==> config.mk <==
export PLATFORM = ihp-sg13g2
export DESIGN_NAME = siso
export DESIGN_NICKNAME = d
export VERILOG_FILES = /design/src/rtl/siso.sv
export SDC_FILE = /design/constraint.sdc
export NUM_CORES = 1
export LEC_CHECK = 0
export BUFFER_PORTS_ARGS = -buffer_cell sg13g2_buf_4
export CAP_MARGIN = 20
export CORE_AREA = 17 17 80 83
export DETAILED_ROUTE_END_ITERATION = 6
export DIE_AREA = 0 0 97 100
export PLACE_DENSITY_LB_ADDON = 0.05
export SETUP_SLACK_MARGIN = 0.1
export SYNTH_ARGS = -nofsm -noshare
export SYNTH_HDL_FRONTEND = slang
export SYNTH_SLANG_ARGS = --single-unit
==> constraint.sdc <==
create_clock -name clk -period 1 [get_ports clk]
set_clock_uncertainty 0.1 [all_clocks]
set_input_delay 0.2 -clock clk [delete_from_list [all_inputs] [get_ports clk]]
set_output_delay 0.2 -clock clk [all_outputs]
set_load 0.005 [all_outputs]
==> src/rtl/siso.sv <==
// -----------------------------------------------------------------------------
// siso - parameterised serial-in, serial-out shift register.
//
// A delay line of DEPTH flip-flops that advances one stage on every rising
// edge of clk where shift_en is high. A bit captured on an enabled edge
// appears on serial_out DEPTH enabled edges later (counting the capture edge).
// Disabled edges hold every stage, so the delay is measured in enabled shifts,
// not clock cycles.
//
// Parameters:
//   DEPTH       number of register stages (>= 1)
//   INIT_VALUE  DEPTH-bit value loaded on reset; bit DEPTH-1 is the output stage
//
// Ports:
//   clk         clock, all state updates on the rising edge
//   rst         synchronous active-high reset, priority over shift_en
//   shift_en    shift enable
//   serial_in   serial data in, captured into stage 0 on an enabled edge
//   serial_out  serial data out, driven directly from stage DEPTH-1
// -----------------------------------------------------------------------------
module siso #(
   parameter int unsigned          DEPTH      = 4,
   parameter logic [DEPTH-1:0]     INIT_VALUE = '0
) (
   input  logic clk,
   input  logic rst,
   input  logic shift_en,
   input  logic serial_in,
   output logic serial_out
);

   logic [DEPTH-1:0] stage;

   // Per-stage loop rather than a concatenation so DEPTH=1 needs no
   // special-cased slice: the loop body simply never runs.
   always_ff @(posedge clk) begin
      if (rst) begin
         stage <= INIT_VALUE;
      end else if (shift_en) begin
         stage[0] <= serial_in;
         for (int unsigned i = 1; i < DEPTH; i++) begin
            stage[i] <= stage[i-1];
         end
      end
   end

   assign serial_out = stage[DEPTH-1];

endmodule

==> out/results.ini, run 1 <==
[layout]
nFillCells=296
drive_gt1_frac=0.259
largest_reg_flops=4
area_growth_pct=35.1
nNetsFinal=33
top_regs=stage x4
stdcell_area_um2=412
regMostFlops=stage
n_antenna_cell=0

[placed_design]
place_area_um2=385
port_buffers=4
gp_congestion=0.448

[clocking]
clock_path_buffers=2
holdBufCountCts=0
clk_latency_ns=0.14
numCtsBuffers=3
cts_resized=0
cts_setup_buffers=0
cts_tree=built
cts_root_buf=buf_2
clk_pin_slew_worst_paths_ns=0.03
clock-sinks=4
cts_max_level=1

[floorplanning]
num_tap_cells=0
initial_core_util=0.0808
die_x_um=97
io_pins=5
rows=16
die_h_um=100
dieArea_um2=9700
core_area_um2=3770

[timing]
post-route-min-period_ns=0.713
setup_viol=0
post-route-period-util=0.713
tightestPinTransition_ns=0.0547
drv_fanout=0
fin_tns_setup_ns=0
relSlewSlack=0.978
slew_viol_final=0
clock.fmax_mhz=1400
hold_viol_final=0
rsz0062_at_grt=no

[logic_synthesis]
synth_area_leaders=dfrbpq_1 64%, a21oi_1 12%, nand2b_1 12%
ys_types=5
synth_cells=17
netlist_area_um2=305
synth_area_leader_cell=dfrbpq_1
yosys_warnings=1
yosys.area.top_type_share=0.643
seq_area_frac_synth=0.643
syn_area_per_cell_um2=17.9
ys_seq_elements=4

[detailed_routing]
wl_per_cell_um=21.6
num_vias=132
drc_errors=0
dr.pass1.iters=2
drt_iter0_drc=12
ant_nets=0
routed_wl_um=582
viasPerCell=4.89

[worst_setup_path]
crit_type=register to output pin
critical_path.top_delay_family=flip-flops
startpoint_type=register
crit_path_end_kind=output pin
crit_required_ns=0.70
path_cells=buf_4
critPathBufInv=1
crit_arrival_ns=0.41
path_depth=1
slowest_delay_ns=0.19
cp_slowest_cell=dfrbpq_1
cp_max_fo=2
rr_worst_depth=2

[outcome]
status=complete, no violations

[grt]
antenna_found_initial=0
grt_usage=0.0116
grt_overflow_total=0
grt_pass1_wl_um=943
grt_max_degree=9
grt_pass1_vias=146

[hold_path]
min_path_cells=2
holdCritPathClass=input pin to register

[run]
maxCapViolCount=0

[power]
p_leak_uw=0.209
power_density_nw_per_um2=832
ir_drop_uv=1400

==> cell usage after synthesis <==
library cell and count:
nand2b_1 4, dfrbpq_1 4, nand2_1 4, tiehi 1
a21oi_1 4
==> through the flow <==
| step | std cells | hold slack [ns] | setup slack [ns] | utilization | total power (uW) |
|---|---|---|---|---|---|
| after floorplan | 20 | 0.153 | 0.451 | - | 231 |
| after global placement | 24 | 0.203 | 0.332 | 0.102 | 242 |
| after detailed placement | 24 | 0.192 | 0.337 | 0.102 | 242 |
| after CTS | 27 | 0.0997 | 0.271 | 0.109 | 347 |
| after global routing | 27 | 0.0884 | 0.242 | 0.109 | 366 |
| final | 27 | 0.0998 | 0.287 | 0.109 | 343 |
==> worst paths after layout <==
kind	from	to	slack (ns)
max	stage[3]$_SDFFE_PP0P_	serial_out	0.29
min	rst	stage[1]$_SDFFE_PP0P_	0.1
max reg2reg	stage[0]$_SDFFE_PP0P_	stage[0]$_SDFFE_PP0P_	0.46
min reg2reg	stage[0]$_SDFFE_PP0P_	stage[1]$_SDFFE_PP0P_	0.20
==> cell families (layout without fill, tap and decap cells) <==
group                  Yosys count  in the layout  synth area share
buffers and inverters            0              7                 0
and+or+nand+nor                  8              8             0.214
other                            1              4            0.0238
DFF                              4              4             0.643
AOI/OAI and AO/OA                4              4             0.119
==> where the power goes <==
part,switching (uW),internal [uW],total (uW)
clock,44.7,58.6,104
sequential,1.30,221,223
combinational,6.91,9.68,16.6
total,52.9,290,343
==> worst reg2reg max path, stage by stage (launching register included) <==
cell and delay [ns]:
dfrbpq_1 0.19, nand2b_1 0.06, a21oi_1 0.08
==> cell type report <==
| type | instances | area, um2 | area share |
|---|---|---|---|
| timing repair buffer | 4 | 58.1 | 0.141 |
| clock buffer | 3 | 27.2 | 0.0661 |
| sequential | 4 | 196 | 0.476 |
| tie | 4 | 29.0 | 0.0705 |
| multi-input combinational | 12 | 102 | 0.247 |
==> layer usage <==
| metal | track usage | vias up | wire length [um] |
|---|---|---|---|
| Metal5 | 0 | - | 0 |
| Metal4 | 0 | 0 | 2 |
| Metal3 | 0.0224 | 2 | 320 |
| Metal2 | 0.0240 | 56 | 259 |
| Metal1 | - | 74 | - |
(Power assumes the default switching activity.)
==> run 2: changes to the inputs <==
==> constraint.sdc (replaced) <==
create_clock -name clk -period 0.8 [get_ports clk]
set_clock_uncertainty 0.1 [all_clocks]
set_input_delay 0.16 -clock clk [delete_from_list [all_inputs] [get_ports clk]]
set_output_delay 0.16 -clock clk [all_outputs]
set_load 0.005 [all_outputs]
==> run 2 against run 1 <==
Effect of this change:
- hold slack got worse by 0.036 ns
- register-to-register slack worse by 0.20 ns
- routed wire length fell by 5.5%
- critical endpoint unchanged
==> out/results.ini, run 2 (synthesis gave the netlist of run 1 again) <==
[outcome]
status=complete, no violations

[floorplanning]
io_pins=5
initial_core_util=0.0808
die_x_um=97
dieArea_um2=9700
die_h_um=100
rows=16
num_tap_cells=0
core_area_um2=3770

[layout]
drive_gt1_frac=0.296
area_growth_pct=35.7
stdcell_area_um2=414
seq_area_um2=198
nNetsFinal=33
fin_util=0.110
regMostFlops=stage
nFillCells=298
n_antenna_cell=0
top_regs=stage x4
final_cell_mix=4 x nand2_1, 4 x nand2b_1, 4 x a21oi_1, 4 x buf_4, 4 x tiehi
multi_input_area_um2=102
largest_reg_flops=4

[worst_setup_path]
crit_required_ns=0.54
rrSetupSlack_ns=0.26
path_cells=buf_4
reg2reg_from=stage[0]$_SDFFE_PP0P_
crit_path_end_kind=output pin
cp_max_fo=2
crit_arrival_ns=0.41
r2r_end=stage[0]$_SDFFE_PP0P_
startpoint_type=register
critical_path.top_delay_family=flip-flops
rr_worst_depth=2
crit_type=register to output pin
critPathBufInv=1
cp_slowest_cell=dfrbpq_2
slowest_delay_ns=0.19

[clocking]
cts_max_level=1
numCtsBuffers=3
clk_pin_slew_worst_paths_ns=0.03
holdBufCountCts=0
clock-sinks=4
cts_root_buf=buf_2
cts_tree=built
clk_latency_ns=0.14
cts_setup_buffers=0
clock_path_buffers=2

[timing]
slew_viol_final=0
relSlewSlack=0.979
fin_tns_setup_ns=0
hold_viol_final=0
clock.fmax_mhz=1500
post-route-period-util=0.833
rsz0062_at_grt=no
worst_slack_ns=0.134
tightestPinTransition_ns=0.0532
drv_fanout=0
setup_viol=0
post-route-min-period_ns=0.666

[detailed_routing]
drt_iter0_drc=10
num_vias=137
viasPerCell=5.07
wl_per_cell_um=20.4
drc_errors=0
routed_wl_um=550
ant_nets=0
dr.pass1.iters=2

[placed_design]
port_buffers=4
place_area_um2=385
dp_slack_ns=0.178
gp_congestion=0.449

[power]
p_leak_uw=0.209
ir_drop_uv=1740
p_total_uw=422
power_density_nw_per_um2=1020

[grt]
grt_max_degree=9
grt_overflow_total=0
grt_pass1_vias=150
antenna_found_initial=0
grt_pass1_wl_um=900
grt_usage=0.0110

[hold_path]
holdCritPathClass=input pin to register
hp-start=rst
hold_end=stage[1]$_SDFFE_PP0P_
min_path_cells=2

[run]
maxCapViolCount=0

## run 2: changes by cell type in the layout (fill, tap and decap cells not counted)
cell      change
dfrbpq_1      -1
dfrbpq_2      +1
## run 2: stage by stage
step | std cells | hold slack, ns
2_1_floorplan | 20 | 0.113
3_3_place_gp | 24 | 0.203
3_5_place_dp | 24 | 0.190
4_1_cts | 27 | 0.0611
5_1_grt | 27 | 0.0564
6_report | 27 | 0.0634
## run 2: worst max path at each step
stage	startpoint	end	slack [ns]	depth (start not counted)
final	stage[3]$_SDFFE_PP0P_	serial_out	0.13	1
after global routing	stage[3]$_SDFFE_PP0P_	serial_out	0.10	1
after CTS	stage[3]$_SDFFE_PP0P_	serial_out	0.11	1
after detailed placement	shift_en	stage[0]$_SDFFE_PP0P_	0.18	3
after global placement	shift_en	stage[0]$_SDFFE_PP0P_	0.17	3
after floorplan	shift_en	stage[3]$_SDFFE_PP0P_	0.29	2
## run 2: repair_timing
| item | 4_1_cts | 5_1_grt |
|---|---|---|
| hold endpoints to repair | 0 | 0 |
| resized for setup | 0 | 1 |
| endpoints found under the setup margin | 0 | 1 |
## run 2: area by class of cell
class	count	share of cell area
multi-input combinational	12	0.246
clock buffer	3	0.0658
timing repair buffer	4	0.140
tie	4	0.0702
sequential	4	0.478
## run 2: where the power goes
group | switching [uW] | total, uW | internal (uW)
combinational | 8.71 | 20.8 | 12.1
sequential | 1.53 | 279 | 277
clock | 49.7 | 123 | 73.1
## run 2: routing by layer
layer,vias to the layer above,GRT usage,wire length (um)
Metal5,-,0,0
Metal4,0,0,4
Metal3,2,0.0186,319
Metal2,61,0.0266,226
Metal1,74,-,-
==> run 3: changes to the inputs <==
--- a/config.mk
+++ b/config.mk
@@ -5,6 +5,7 @@
 export SDC_FILE = /design/constraint.sdc
 export NUM_CORES = 1
 export LEC_CHECK = 0
+export ABC_AREA = 1
 export BUFFER_PORTS_ARGS = -buffer_cell sg13g2_buf_4
 export CAP_MARGIN = 20
 export CORE_AREA = 17 17 80 83
==> run 3 against run 2 <==
Effect of this change:
- maximum frequency up 1.1%
- critical endpoint unchanged
- non-clock buffer count unchanged
- sequential power up 4%
- sequential share of layout area down 10 points
- routed wire length rose by 14%
==> out/results.ini, run 3 <==
[clocking]
cts_setup_buffers=0
clock_path_buffers=2
cts_tree=built
holdBufCountCts=0
cts_max_level=1
clk_pin_slew_worst_paths_ns=0.03
cts_resized=0
cts_root_buf=buf_2
clk_latency_ns=0.13
numCtsBuffers=3
clock-sinks=4

[layout]
regMostFlops=stage
top_regs=stage x4
drive_gt1_frac=0.553
nNetsFinal=44
largest_reg_flops=4
n_antenna_cell=0
stdcell_area_um2=523
layout_commonest_cell=nand2_1
area_growth_pct=26.3

[timing]
fin_tns_setup_ns=0
slew_viol_final=0
drv_fanout=0
post-route-period-util=0.823
post-route-min-period_ns=0.659
relSlewSlack=0.978
hold_viol_final=0
setup_viol=0
rsz0062_at_grt=no
tightestPinTransition_ns=0.0559
clock.fmax_mhz=1520

[logic_synthesis]
synth_cells=28
syn_area_per_cell_um2=14.8
ys_seq_elements=4
synth_area_leader_cell=dfrbpq_1
netlist_area_um2=414
synthTopCellsByCount=8 x nand2_1, 4 x dfrbpq_1, 4 x inv_2, 4 x nand2_2, 4 x nor2b_2
ys_types=8
seq_area_frac_synth=0.474
synth.most_common_cell=nand2_1
synth_area_leaders=dfrbpq_1 47%, nand2_1 14%, nor2b_2 12%
synth_top_flop_cell=dfrbpq_1
yosys_warnings=1
yosys.area.top_type_share=0.474

[placed_design]
gp_congestion=0.439
place_area_um2=494
port_buffers=4
hpwlAfterDp_um=515

[worst_setup_path]
critPathLaunch=stage[3]$_SDFFE_PP0P_
crit_arrival_ns=0.40
cp_max_fo=2
critical_path.top_delay_family=flip-flops
crit_required_ns=0.54
path_cells=buf_4
startpoint_type=register
critPathBufInv=1
slowest_delay_ns=0.18
reg2reg_from=stage[1]$_SDFFE_PP0P_
crit_type=register to output pin
cp_slowest_cell=dfrbpq_2
crit_path_end_kind=output pin

[floorplanning]
io_pins=5
dieArea_um2=9700
core_area_um2=3770
rows=16
die_x_um=97
initial_core_util=0.110
die_h_um=100
num_tap_cells=0

[run]
maxCapViolCount=0

[grt]
grt_overflow_total=0
antenna_found_initial=0
grt_pass1_wl_um=993
grt_max_degree=6
grt_pass1_vias=172
grt_usage=0.0121

[power]
p_int_uw=390
seq_power_share=0.618
power_density_nw_per_um2=894
p_total_uw=467
p_leak_uw=0.203
swShare=0.166
switchingPower_uw=77.4
ir_drop_uv=6180
p_comb_frac=0.119
power_frac_clock=0.262

[detailed_routing]
dr.pass1.iters=2
num_vias=158
route.metal3.wl_um=316
wl_metal2_um=311
viasPerCell=4.16
drt_iter0_drc=10
routed_wl_um=627
ant_nets=0
drc_errors=0
wl_per_cell_um=16.5
metal4WireLength_um=0

[outcome]
status=complete, no violations

[hold_path]
hp-start=rst
holdCritPathClass=input pin to register

## run 3: cell count changes after synthesis, sizes merged
| cell | previous run | this run |
|---|---|---|
| a21oi | 4 | 0 |
| nand2b | 4 | 0 |
| nand2 | 4 | 12 |
| nor2b | 0 | 4 |
| inv | 0 | 7 |
## run 3: power groups by stage
stage / registers, uW / logic [uW] / clock network [uW]
2_1_floorplan: 290 / 36.2 / 0
3_3_place_gp: 291 / 56.3 / 0
3_5_place_dp: 291 / 56.6 / 0
4_1_cts: 288 / 56.8 / 130
5_1_grt: 290 / 62.1 / 146
6_report: 289 / 55.7 / 123
## run 3: layer usage
metal,track usage,share of wire,vias up
Metal1,-,-,97
Metal5,0,0,-
Metal2,0.0245,0.50,61
Metal4,0,0,0
Metal3,0.0239,0.50,0
## run 3: worst min-delay path: stages
cell and delay, ns:
buf_4 0.07, inv_2 0.04, nand2_1 0.05, nor2b_2 0.03
## run 3: kinds of logic (layout without fill, tap and decap cells)
family | after synthesis | in the layout | share of synthesized area
buffers and inverters | 7 | 14 | 0.140
other | 1 | 4 | 0.0175
and+or+nand+nor | 16 | 16 | 0.368
DFF | 4 | 4 | 0.474
## run 3: path summary, 6_finish.rpt
check / cells after the start / slack [ns] / to
max: 1 / 0.14 / serial_out
min: 4 / 0.14 / stage[2]$_SDFFE_PP0P_
max reg2reg: 4 / 0.24 / stage[2]$_SDFFE_PP0P_
min reg2reg: 3 / 0.25 / stage[0]$_SDFFE_PP0P_
## run 3: layout make-up
cell class,instances,area [um2]
fill,294,3250
timing repair buffer,4,58.1
clock buffer,3,27.2
sequential,4,198
tie,4,29.0
multi-input combinational,16,152
inverter,7,58.1
## run 3: metrics by stage
| stage | util | std cells | worst slack, ns | hold slack (ns) |
|---|---|---|---|---|
| final | 0.138 | 38 | 0.141 | 0.137 |
| after global routing | 0.138 | 38 | 0.101 | 0.135 |
| after CTS | 0.138 | 38 | 0.127 | 0.135 |
| after detailed placement | 0.131 | 35 | 0.166 | 0.241 |
| after global placement | 0.131 | 35 | 0.175 | 0.237 |
| after floorplan | - | 31 | 0.265 | 0.186 |
